`config.mk`:
```
export PLATFORM = asap7
export DESIGN_NAME = pattern_misr_compactor
export DESIGN_NICKNAME = d
export VERILOG_FILES = /design/src/rtl/pattern_misr_compactor.sv
export SDC_FILE = /design/constraint.sdc
export NUM_CORES = 1
export LEC_CHECK = 0
export BUFFER_PORTS_ARGS = -buffer_cell BUFx2_ASAP7_75t_R
export CAP_MARGIN = 20
export CORE_ASPECT_RATIO = 1.1
export CORE_MARGIN = 1
export CORE_UTILIZATION = 40
export CORNER = BC
export CTS_CLUSTER_DIAMETER = 40
export DETAILED_ROUTE_END_ITERATION = 10
export GPL_ROUTABILITY_DRIVEN = 0
export SLEW_MARGIN = 20
export SYNTH_ARGS = -nofsm -noshare
export SYNTH_HDL_FRONTEND = slang
export SYNTH_SLANG_ARGS = --single-unit
```
`constraint.sdc`:
```
# times in ps, capacitances in fF
create_clock -name clk -period 368 [get_ports clk]
set_input_delay 92 -clock clk [delete_from_list [all_inputs] [get_ports clk]]
set_output_delay 92 -clock clk [all_outputs]
set_load 1 [all_outputs]
```
`src/rtl/pattern_misr_compactor.sv`:
```
// Pattern generator and response compactor for built-in self test.
// A Galois LFSR issues one stimulus pattern per cycle. A Galois MISR folds
// the in-order responses from the netlist under test into a signature.
// A run ends once the requested number of responses has been compacted.
module pattern_misr_compactor #(
  parameter int               PAT_W  = 22,
  parameter int               RSP_W  = 14,
  parameter int               CNT_W  = 16,
  parameter logic [PAT_W-1:0] POLY_P = 22'h300000,
  parameter logic [RSP_W-1:0] POLY_R = 14'h3802
) (
  input  logic             clk,
  input  logic             rst_n,
  input  logic             start,
  input  logic [CNT_W-1:0] num_pat,
  input  logic [PAT_W-1:0] seed,
  output logic [PAT_W-1:0] pat_o,
  output logic             pat_valid,
  input  logic [RSP_W-1:0] rsp_i,
  input  logic             rsp_valid,
  output logic             busy,
  output logic             done,
  output logic [RSP_W-1:0] signature
);

  typedef enum logic [1:0] {
    IDLE  = 2'd0,
    RUN   = 2'd1,
    DRAIN = 2'd2,
    DONE  = 2'd3
  } state_t;

  state_t           state;
  state_t           state_nxt;
  logic [PAT_W-1:0] lfsr_q;
  logic [RSP_W-1:0] sig_q;
  logic [CNT_W-1:0] issued_cnt;
  logic [CNT_W-1:0] recv_cnt;
  logic [CNT_W-1:0] num_pat_q;
  logic [CNT_W-1:0] issued_inc;
  logic             done_q;
  logic             start_ok;
  logic             issue;
  logic             accept;
  logic             all_received;

  // A run may only be started while no run is in flight.
  assign start_ok     = start && ((state == IDLE) || (state == DONE));
  // Patterns are issued only while RUN still owes some; a zero-length run never issues.
  assign issue        = (state == RUN) && (issued_cnt != num_pat_q);
  // Responses count only inside a run and only up to the requested number.
  assign all_received = (recv_cnt == num_pat_q);
  assign accept       = ((state == RUN) || (state == DRAIN)) && rsp_valid && !all_received;
  assign issued_inc   = issued_cnt + 1'b1;

  // Next-state decode: RUN hands over to DRAIN with the last issued pattern,
  // and either busy state finishes the cycle after the last response lands.
  always_comb begin
    state_nxt = state;
    case (state)
      IDLE: begin
        if (start) state_nxt = RUN;
      end
      RUN: begin
        if (all_received) begin
          state_nxt = DONE;
        end else if (issue && (issued_inc == num_pat_q)) begin
          state_nxt = DRAIN;
        end
      end
      DRAIN: begin
        if (all_received) state_nxt = DONE;
      end
      DONE: begin
        if (start) state_nxt = RUN;
      end
      default: state_nxt = IDLE;
    endcase
  end

  // State register; reset abandons any run in progress.
  always_ff @(posedge clk or negedge rst_n) begin
    if (!rst_n) begin
      state <= IDLE;
    end else begin
      state <= state_nxt;
    end
  end

  // Registered done pulse, high for the single cycle after entering DONE.
  always_ff @(posedge clk or negedge rst_n) begin
    if (!rst_n) begin
      done_q <= 1'b0;
    end else begin
      done_q <= (state_nxt == DONE) && (state != DONE);
    end
  end

  // Datapath: a new run reloads everything, otherwise the LFSR and MISR step
  // independently; an all-zero seed would lock the LFSR so it becomes 1.
  always_ff @(posedge clk or negedge rst_n) begin
    if (!rst_n) begin
      lfsr_q     <= '0;
      sig_q      <= '0;
      issued_cnt <= '0;
      recv_cnt   <= '0;
      num_pat_q  <= '0;
    end else if (start_ok) begin
      lfsr_q     <= (seed == '0) ? PAT_W'(1) : seed;
      sig_q      <= '0;
      issued_cnt <= '0;
      recv_cnt   <= '0;
      num_pat_q  <= num_pat;
    end else begin
      if (issue) begin
        lfsr_q     <= (lfsr_q >> 1) ^ (lfsr_q[0] ? POLY_P : '0);
        issued_cnt <= issued_inc;
      end
      if (accept) begin
        sig_q    <= ((sig_q >> 1) ^ (sig_q[0] ? POLY_R : '0)) ^ rsp_i;
        recv_cnt <= recv_cnt + 1'b1;
      end
    end
  end

  assign pat_o     = lfsr_q;
  assign pat_valid = issue;
  assign busy      = (state == RUN) || (state == DRAIN);
  assign done      = done_q;
  assign signature = sig_q;

endmodule

```
* Yosys cells after proc, flatten, opt, wreduce, memory -nomap -nowiden
Cells that the tools add are included.
** Storage, ports and cells
- Register bits after elaboration :: 87
- Bits in latches :: 0
- RAM bits :: 0
- ROM bits :: 0
- Bits of input ports :: 56
- Output and inout bits :: 39
- Logic and storage cells :: 50
- Memories kept :: 0
** Cells by class
- Add/sub/neg operators :: 2
- $mul :: 0
- Div/mod/pow operators :: 0
- $lt $le $gt $ge :: 0
- Equal/unequal tests :: 8
- Shifts and indexed selects :: 0
- Mux-type cells :: 16
- Bitwise logic cells :: 3
- Reductions and logical operators :: 14
** Operator list (number)
- 22-bit two-way mux :: 4
- 16-bit two-way mux :: 4
- 14-bit two-way mux :: 3
- 16-bit by 1-bit adder with 16-bit output (second input constant) :: 2
- 16-bit == test :: 2
- 22-bit logical NOT :: 1
- 21-bit by 22-bit bitwise XOR with 22-bit output :: 1
- 16-bit != test :: 1
- 13-bit by 14-bit bitwise XOR with 14-bit output :: 1
- 14-bit bitwise XOR :: 1
- 2-bit two-way mux :: 4
- 2-bit == test (second input constant) :: 3
- 1-bit logical AND :: 6
- 2-bit case mux with 3 select lines :: 1
- 2-bit nonzero test :: 2
- 2-bit by 1-bit == test with 1-bit output (second input constant) :: 1
- 2-bit logical NOT :: 1
- 1-bit logical OR :: 2
- 2-bit != test (second input constant) :: 1
- 2-bit OR reduction :: 1
- 1-bit logical NOT :: 1

* Longest topological paths before layout
Gate-level depths: netlist of run 1.
- Word-level depth :: 8
- Gate-level depth with buffers :: 10
- Depth with buffers taken out :: 8

* Least setup slack after synthesis of run 1
OpenSTA, ideal clock, no wires.
- Path type :: reg2out
- Start point :: register issued_cnt[11]
- End point :: output pat_valid
- Arrival time :: 179.4 ps
- Data required time :: 276.0 ps
- Setup slack :: 96.6 ps
- Stages on the path, launching flop included :: 8
- Path buffers :: 2
- Cells stage by stage :: DFFASRHQNx1 BUFx3 XOR2x2 OR4x1 OR3x1 OAI21x1 INVx1 BUFx3
** Between the ends
- Cells in the longest elaborated chain, start to end :: 2
** RTL lines
- start, declared :: line 37 : logic [CNT_W-1:0] issued_cnt;
- start signal, assigned :: line 117 : issued_cnt <= issued_inc;
- 16-bit != test :: line 50 : assign issue = (state == RUN) && (issued_cnt != num_pat_q);
- 1-bit logical AND :: line 50
- end, declared :: line 18 : output logic pat_valid,
No other way between the ends.

* Final worst setup path of run 1
Same ends and word-level chain as after synthesis.

==> impl_metrics.csv, run 1 <==
group,metric,value,unit
yosys,ys_ff_latch,87,
place,portBuffers,94,
yosys,synthCells,554,
setup_path,crit_fanout,10,
setup_path,crit_type,"reg -> out",
sta,fmax,3010,MHz
global_routing,grt_pass1_wl,2740,um
sta,slew_viol_final,0,
layout,drive_gt1_share,33.4,%
clocking,hold_buffers,0,
layout,final_cell_area,94.9,sq um
global_routing,grt_start_max_net_pins,52,
run,maxCapViolCount,0,
global_routing,grt.total_usage,8.13,%
global_routing,grt_pass1_vias,5648,
yosys,ys_warn_count,1,
sta,tns,0,ps
global_routing,grt-ovfl-total,0,
clocking,h-tree-depth,3,
clocking,clock_latency,50,ps
yosys,synthDominantCellAreaShare,40.5,%
die,placementRows,55,
sta,whs,47.0,ps
sta,worstMarginPinSlew,140,ps
die,core_area,201,sq um
sta,final.setup_skew,4.10,ps
power_and_ir_drop,max-vdd-ir-drop,0.00393,V
clocking,cts_resized,0,
layout,area_growth,16.5,%
layout,finalNetCount,769,
place,placed_area,92.7,sq um
layout,post-route-util,47.1,%
clocking,cts_buffer_depth,2,
route,detail_route.first_pass.iterations,4,
sta,relSlewSlack,56.1,%
route,drc_errors,0,
layout,diodes,0,
route,drt_iter0_drc,151,
die,io_pins,95,
yosys,synth_area,81.5,sq um
clocking,cts_setup_buffers,0,
sta,finalCritPeriodShare,90.3,%
hold_path,hold_class,"reg -> reg",
yosys,ys_seq_area_share,40.5,%
sta,rsz0062_at_grt,"no",
clocking,numCtsBuffers,9,
yosys,dominantRegCellSynth,"DFFASRHQNx1",
sta,setup_viol,0,
die,initial_core_util,40.5,%
yosys,synthArstFlopShare,100,%
yosys,yosys-top-cells-area,"DFFASRHQNx1 40%, XOR2x2 6.9%, AO21x1 5.4%",
clocking,cts_tree,"done",
setup_path,crit_path_start_kind,"flip-flop",
die,dieHeight,17.0,um
sta,hold_viol,0,
sta,post-route-min-period,332,ps
die,dieArea,265,sq um
route,detail-route-antenna-nets,0,
yosys,yosys.area.top_type,"DFFASRHQNx1",
route,routedWlPerCell,2.13,um
route,vias,5770,
setup_path,crit_path_end_kind,"output pin",
place,dpl.hpwl,1290,um
clocking,cts-root-buf,"BUFx4",
clocking,clock_sinks,87,
route,via_per_inst,6.97,
route,drt-total-wl,1760,um
clocking,clk_pin_slew,21,ps
die,die_w,15.6,um
yosys,avgSynthCellArea,0.147,sq um
power_and_ir_drop,p_per_area,21600,mW/mm^2
power_and_ir_drop,p_leak,45.3,nW
power_and_ir_drop,finalPower,2.05,mW
yosys,synth.distinct_cells,35,
setup_path,crit_required,276,ps
setup_path,cp.arrival,240,ps
run_status,status,"finished clean",
==> state kept, by name (all words and copies together) (netlist names) <==
| name | count |
|---|---|
| signature | 14 |
| done | 1 |
| issued_cnt | 16 |
| state | 2 |
| num_pat_q | 16 |
| recv_cnt | 16 |
| pat_o | 22 |
==> where the power goes <==
| group | leakage [nW] | switching (mW) | internal [mW] | total [mW] |
|---|---|---|---|---|
| registers | 9.84 | 0.198 | 0.533 | 0.731 |
| clock network | 1.60 | 0.135 | 0.116 | 0.251 |
| logic | 33.9 | 0.450 | 0.618 | 1.07 |
==> layout make-up <==
cell class	instances	area, sq um
flip-flops and latches	87	33.0
inverters	63	2.76
fillers	1051	106
multi-input cells	362	42.3
clock inverters	4	0.598
well taps	110	3.21
repair buffers	103	7.70
tie cells	87	3.81
clock buffers	12	1.56
==> metrics by stage <==
stage / cells / setup slack [ps]
after detailed placement: 812 / 74.3
after global placement: 812 / 77.9
after CTS: 828 / 34.4
after floorplan: 640 / 96.6
after global routing: 828 / 25.5
final: 828 / 35.8
==> cells in the mapped netlist, types with 18 or more instances <==
cell / count
DFFASRHQNx1: 87
XOR2x2: 35
OR3x1: 39
AOI211x1: 22
OAI21x1: 31
NOR2x1: 25
OR4x1: 18
OA211x2: 30
AO21x1: 50
BUFx2: 28
XNOR2x2: 21
INVx1: 63
==> layer usage <==
layer | global-route usage, % | vias to the layer above | wire [um]
M4 | 1.70 | 87 | 101
M2 | 17.2 | 3257 | 650
M1 | - | 2156 | -
M6 | 0 | 0 | 0
M7 | 0 | - | 0
M3 | 17.7 | 270 | 923
M5 | 2.88 | 0 | 85
==> critical path, stage by stage (launching register included) <==
cell	delay [ps]
DFFASRHQNx1	69
XOR2x2	31
OR4x1	26
OR3x1	24
OAI21x1	12
INVx1	11
BUFx2	16
==> final timing paths <==
path                                       startpoint  cells after the start  slack (ps)                         to
min in group asynchronous                       rst_n                      1          63    recv_cnt[0]$_DFFE_PN0P_
max in group asynchronous                       rst_n                      2         232  issued_cnt[6]$_DFFE_PN0P_
min reg2reg                  recv_cnt[14]$_DFFE_PN0P_                      1          47   recv_cnt[14]$_DFFE_PN0P_
max                        issued_cnt[11]$_DFFE_PN0P_                      6          36                  pat_valid
min                          recv_cnt[14]$_DFFE_PN0P_                      1          47   recv_cnt[14]$_DFFE_PN0P_
max reg2reg                 issued_cnt[0]$_DFFE_PN0P_                      6          67         state[1]$_DFF_PN0_
==> logic make-up (layout without fill, tap and decap cells) <==
| group | count (synthesis) | after routing | synth area share [%] |
|---|---|---|---|
| xor gates and xnor gates | 56 | 56 | 11.0 |
| DFF | 87 | 87 | 40.5 |
| and+or+nand+nor | 142 | 142 | 16.6 |
| other | 1 | 87 | 0.0537 |
| AOI/OAI and AO/OA | 164 | 164 | 24.2 |
| buffers and inverters | 104 | 182 | 7.61 |
==> cells in the final DEF (no fill, tap or decap), drive strengths merged, types with 2 or more instances in the layout <==
master     instances
AO32               5
AND4               2
AO22               2
OR4               19
AND2              10
AO31               5
DFFASRHQN         87
OA211             30
AND3              16
OA21               9
AO21              50
BUF              115
OR2                6
OR5                8
NAND3              3
INV               66
NOR2              26
OAI21             31
NOR3               4
OR3               39
AOI21              6
AOI211            22
TIEHI             87
NAND2              9
XNOR2             21
XOR2              35
(Power assumes the default switching activity.)
==> run 2, diff against run 1 <==
--- a/config.mk
+++ b/config.mk
@@ -5,14 +5,13 @@
 export SDC_FILE = /design/constraint.sdc
 export NUM_CORES = 1
 export LEC_CHECK = 0
-export BUFFER_PORTS_ARGS = -buffer_cell BUFx2_ASAP7_75t_R
 export CAP_MARGIN = 20
 export CORE_ASPECT_RATIO = 1.1
-export CORE_MARGIN = 1
 export CORE_UTILIZATION = 40
 export CORNER = BC
 export CTS_CLUSTER_DIAMETER = 40
 export DETAILED_ROUTE_END_ITERATION = 10
+export DONT_BUFFER_PORTS = 1
 export GPL_ROUTABILITY_DRIVEN = 0
 export SLEW_MARGIN = 20
 export SYNTH_ARGS = -nofsm -noshare
==> run 2 against run 1 <==
Global-route usage shrank 0.21 points. Clock skew shrank 0.34 ps. Critical endpoint unchanged. Clock power shrank 6%. Via count shrank 6.5%. Combinational power shrank 9%. Die area is the same. Sequential share of layout area grew 2.7 points.
==> impl_metrics.csv, run 2 (same netlist as run 1, synthesis figures left out) <==
group,metric,value,unit
setup_path,crit_path_end_kind,"output pin",
clocking,cts-root-buf,"BUFx4",
power_and_ir_drop,p_sw,0.752,mW
layout,diodes,0,
route,drt-total-wl,1700,um
clocking,cts_resized,0,
sta,fmax,3050,MHz
die,io_pins,95,
run_status,status,"finished clean",
clocking,numCtsBuffers,9,
power_and_ir_drop,finalPower,1.93,mW
clocking,cts_setup_buffers,0,
clocking,hold_buffers,0,
die,placementRows,55,
sta,post-route-min-period,328,ps
setup_path,slowest_delay,69,ps
place,portBuffers,0,
setup_path,crit_required,276,ps
layout,finalNetCount,676,
sta,final.setup_skew,3.76,ps
run,maxCapViolCount,0,
layout,largest_register_ffs,22,
die,dieArea,265,sq um
sta,whs,24.8,ps
clocking,h-tree-depth,3,
setup_path,slowest_stage,"DFFASRHQNx1",
global_routing,grt.total_usage,7.92,%
clocking,clock_latency,51,ps
die,dieHeight,17.0,um
sta,hold_viol,0,
setup_path,cp.arrival,236,ps
power_and_ir_drop,p_leak,41.0,nW
power_and_ir_drop,p_seq_share,37.5,%
sta,finalCritPeriodShare,89.2,%
route,detail-route-antenna-nets,0,
sta,relSlewSlack,57.0,%
place,dpl.hpwl,1250,um
route,vias,5395,
clocking,clock_sinks,87,
power_and_ir_drop,p_int,1.18,mW
setup_path,cp_cell_sequence,"XOR2x2, OR4x1, OR3x1, OAI21x1, INVx1",
die,die_w,15.6,um
power_and_ir_drop,max-vdd-ir-drop,0.00394,V
die,initial_core_util,40.5,%
sta,worstMarginPinSlew,138,ps
layout,area_growth,8.00,%
global_routing,grt_pass1_vias,5181,
global_routing,grt_start_max_net_pins,88,
global_routing,grt-ovfl-total,0,
clocking,cts_buffer_depth,2,
route,detail_route.first_pass.iterations,4,
setup_path,crit_fanout,10,
sta,rsz0062_at_grt,"no",
route,routedWlPerCell,2.32,um
power_and_ir_drop,p_per_area,22000,mW/mm^2
power_and_ir_drop,pwr-share-comb,50.3,%
sta,setup_viol,0,
route,drc_errors,0,
setup_path,worstPathBufferInverterCount,1,
route,via_per_inst,7.34,
power_and_ir_drop,power_frac_clock,12.2,%
route,drt_iter0_drc,164,
sta,tns,0,ps
setup_path,crit_path_start_kind,"flip-flop",
sta,slew_viol_final,0,
layout,most-common-layout-cells,"87 x DFFASRHQNx1, 87 x TIEHIx1, 63 x INVx1",
layout,fill_cells,1033,
global_routing,grt_pass1_wl,2660,um
clocking,clk_pin_slew,20,ps
setup_path,cp_top_family,"flip-flops",
die,core_area,201,sq um
clocking,cts_tree,"done",
layout,drive_gt1_share,23.5,%
hold_path,hold_class,"in -> async",
power_and_ir_drop,p_sw_share,38.9,%
setup_path,crit_type,"reg -> out",
[run 2: power by group through the flow]
stage / combinational, mW / sequential (mW) / clock [mW]
6_report: 0.972 / 0.724 / 0.235
5_1_grt: 1.02 / 0.736 / 0.249
4_1_cts: 0.979 / 0.725 / 0.238
3_5_place_dp: 0.975 / 0.735 / 0
3_3_place_gp: 0.967 / 0.731 / 0
2_1_floorplan: 0.962 / 0.677 / 0
[run 2: layer usage]
metal,vias up,wire (um),global-route usage [%]
M1,1970,-,-
M2,3028,612,17.0
M3,287,854,16.0
M4,108,123,2.15
M5,2,111,3.72
M6,0,0,0
M7,-,0,0
[run 2: layout make-up]
type,count,area (sq um),share of cell area (%)
tap,110,3.21,3.65
clock buffer,11,1.33,1.51
tie,87,3.81,4.33
sequential,87,33.0,37.5
multi-input combinational,362,42.3,48.1
inverter,63,2.76,3.13
clock inverter,5,0.671,0.762
timing repair buffer,10,0.933,1.06
[run 2: metrics by stage]
step           setup WS, ps  cells  instance area (sq um)  utilization (%)
3_5_place_dp           77.2    719                   86.0             42.7
5_1_grt                27.5    735                   88.0             43.7
2_1_floorplan          96.6    640                   85.2                -
4_1_cts                35.8    735                   88.0             43.7
3_3_place_gp           81.6    719                   86.0             42.7
6_report               39.8    735                   88.0             43.7
[run 2: worst paths after layout]
path | start | end | slack, ps | depth (start not counted)
max in group asynchronous | rst_n | pat_o[21]$_DFFE_PN0P_ | 304 | 0
min | rst_n | num_pat_q[1]$_DFFE_PN0P_ | 25 | 0
max reg2reg | state[0]$_DFF_PN0_ | recv_cnt[11]$_DFFE_PN0P_ | 75 | 8
min in group clk | seed[16] | pat_o[16]$_DFFE_PN0P_ | 39 | 1
min reg2reg | recv_cnt[14]$_DFFE_PN0P_ | recv_cnt[14]$_DFFE_PN0P_ | 46 | 1
max | issued_cnt[11]$_DFFE_PN0P_ | pat_valid | 40 | 5
[run 2: worst reg2reg max path, delay by kind of cell (launching register included)]
kind | cells | stage delay, ps
AND/OR/NAND/NOR | 4 | 126
AO/OA/AOI/OAI | 2 | 67
flip-flops | 1 | 48
buffers and inverters | 2 | 41
==> run 3, diff against run 2 <==
--- a/config.mk
+++ b/config.mk
@@ -7,12 +7,13 @@
 export LEC_CHECK = 0
 export CAP_MARGIN = 20
 export CORE_ASPECT_RATIO = 1.1
-export CORE_UTILIZATION = 40
+export CORE_UTILIZATION = 69
 export CORNER = BC
 export CTS_CLUSTER_DIAMETER = 40
 export DETAILED_ROUTE_END_ITERATION = 10
 export DONT_BUFFER_PORTS = 1
 export GPL_ROUTABILITY_DRIVEN = 0
+export PLACE_DENSITY = 0.88
 export SLEW_MARGIN = 20
 export SYNTH_ARGS = -nofsm -noshare
 export SYNTH_HDL_FRONTEND = slang
==> run 3 against run 2 <==
Sequential share of layout area increased by 0.45 points. First-iteration DRC count increased by 12%. Final cell count decreased by 4.1%. Critical endpoint unchanged. Routed wire length decreased by 6.8%. Critical path depth increased by 1. Core utilization increased by 32 points. Clock skew decreased by 0.43 ps. Clock power increased by 2%. Via count increased by 1.7%.
==> impl_metrics.csv, run 3 (same netlist as run 1, synthesis figures left out) <==
group,metric,value,unit
die,die_w,12.4,um
layout,most-common-layout-cells,"87 x DFFASRHQNx1, 87 x TIEHIx1, 63 x INVx1",
clocking,numCtsBuffers,9,
route,drt_iter0_drc,184,
layout,largest_register_ffs,22,
sta,hold_viol,0,
power_and_ir_drop,p_sw,0.741,mW
setup_path,reg2reg_to,"state[1]$_DFF_PN0_",
run_status,status,"finished clean",
run,maxCapViolCount,0,
sta,setup_viol,0,
clocking,clock_sinks,87,
route,m3_length,832,um
setup_path,worstPathBufferInverterCount,2,
die,io_pins,95,
setup_path,r2r_start,"issued_cnt[0]$_DFFE_PN0P_",
die,placementRows,41,
global_routing,grt_start_max_net_pins,88,
power_and_ir_drop,p_per_area,22300,mW/mm^2
sta,post-route-min-period,327,ps
sta,slew_viol_final,0,
setup_path,cp_top_family,"flip-flops",
clocking,cts_resized,0,
clocking,h-tree-depth,3,
route,detail_route.first_pass.iterations,4,
power_and_ir_drop,p_leak,41.1,nW
setup_path,cp.arrival,235,ps
power_and_ir_drop,p_sw_share,38.2,%
setup_path,crit_fanout,10,
setup_path,crit_required,276,ps
clocking,cts_buffer_depth,2,
layout,fill_cells,523,
route,vias,5486,
setup_path,cp_cell_sequence,"XOR2x2, OR4x1, OR3x1, OAI21x1, INVx1, BUFx3",
route,dr_wl_m4,179,um
route,via_per_inst,7.78,
clocking,cts_tree,"done",
place,dpl.hpwl,1180,um
layout,finalNetCount,674,
setup_path,crit_path_start_kind,"flip-flop",
place,portBuffers,0,
layout,diodes,0,
power_and_ir_drop,finalPower,1.94,mW
layout,drive_gt1_share,23.3,%
setup_path,r2r_slack,68,ps
die,dieHeight,13.4,um
clocking,hold_buffers,0,
sta,worstMarginPinSlew,117,ps
global_routing,grt_pass1_vias,5098,
layout,area_growth,6.71,%
hold_path,hold_class,"in -> async",
setup_path,slowest_stage,"DFFASRHQNx1",
sta,final.setup_skew,3.32,ps
global_routing,grt_pass1_wl,2540,um
route,drc_errors,0,
route,routedWlPerCell,2.25,um
power_and_ir_drop,p_int,1.20,mW
power_and_ir_drop,power_frac_clock,12.3,%
global_routing,grt-ovfl-total,0,
sta,finalCritPeriodShare,88.9,%
clocking,cts_setup_buffers,0,
clocking,clock_latency,48,ps
die,dieArea,166,sq um
die,core_area,114,sq um
die,initial_core_util,71.3,%
sta,whs,24.7,ps
sta,tns,0,ps
setup_path,reg2reg_depth,6,
sta,fmax,3060,MHz
clocking,clk_pin_slew,20,ps
sta,relSlewSlack,63.4,%
setup_path,slowest_delay,68,ps
power_and_ir_drop,max-vdd-ir-drop,0.0112,V
route,detail-route-antenna-nets,0,
route,wl_m2,500,um
clocking,cts-root-buf,"BUFx4",
power_and_ir_drop,pwr-share-comb,50.0,%
route,drt-total-wl,1590,um
sta,rsz0062_at_grt,"no",
power_and_ir_drop,p_seq_share,37.7,%
setup_path,crit_type,"reg -> out",
global_routing,grt.total_usage,11.9,%
setup_path,crit_path_end_kind,"output pin",
setup_path,cp_num_cells,6,
[run 3: cell types whose count changed in the layout (fill, tap and decap cells not counted)]
cell / previous run / this run
CKINVDCx5p33: 1 / 0
BUFx6f: 1 / 2
BUFx3: 9 / 6
INVx3: 1 / 0
BUFx12: 1 / 2
BUFx2: 0 / 3
INVx4: 2 / 0
[run 3: power groups by stage]
stage / sequential, mW / clock (mW) / combinational (mW)
floorplan: 0.677 / 0 / 0.962
global placement: 0.732 / 0 / 0.948
detailed placement: 0.737 / 0 / 0.967
CTS: 0.728 / 0.239 / 0.970
global route: 0.742 / 0.250 / 1.01
finish: 0.731 / 0.239 / 0.969
[run 3: how the worst max path moves through the flow]
stage / start / to / slack (ps)
after floorplan: issued_cnt[11]$_DFFE_PN0P_ / pat_valid / 97
after global placement: issued_cnt[0]$_DFFE_PN0P_ / state[1]$_DFF_PN0_ / 81
after detailed placement: issued_cnt[0]$_DFFE_PN0P_ / state[1]$_DFF_PN0_ / 76
after CTS: issued_cnt[0]$_DFFE_PN0P_ / pat_valid / 43
after global routing: issued_cnt[0]$_DFFE_PN0P_ / pat_valid / 32
final: issued_cnt[11]$_DFFE_PN0P_ / pat_valid / 41
[run 3: cell type report]
cell class / count / area, sq um / share of cell area [%]
multi-input cells: 362 / 42.3 / 48.7
flip-flops and latches: 87 / 33.0 / 37.9
tie cells: 87 / 3.81 / 4.38
inverters: 63 / 2.76 / 3.17
well taps: 82 / 2.39 / 2.75
clock buffers: 15 / 1.78 / 2.05
repair buffers: 8 / 0.816 / 0.939
clock inverters: 1 / 0.102 / 0.117
[run 3: worst reg2reg max path: cells and delay by family, from the launching register on]
family	cells	stage delay [ps]
AO/OA/AOI/OAI	2	31
AND/OR/NAND/NOR	4	184
flip-flops	1	72
[run 3: per-layer routing]
metal / GRT usage, % / vias up
M6: 0 / 0
M5: 3.68 / 2
M1: - / 1966
M7: 0 / -
M2: 26.5 / 2990
M3: 24.8 / 448
M4: 3.39 / 80
[run 3: per-stage QoR]
stage	setup slack [ps]	util, %	area [sq um]	instances
final	40.9	76.1	86.9	705
after global routing	32.5	76.1	86.9	705
after CTS	42.5	76.1	86.9	705
after detailed placement	75.8	74.5	85.0	689
after global placement	81.4	74.5	85.0	689
after floorplan	96.6	-	85.2	640
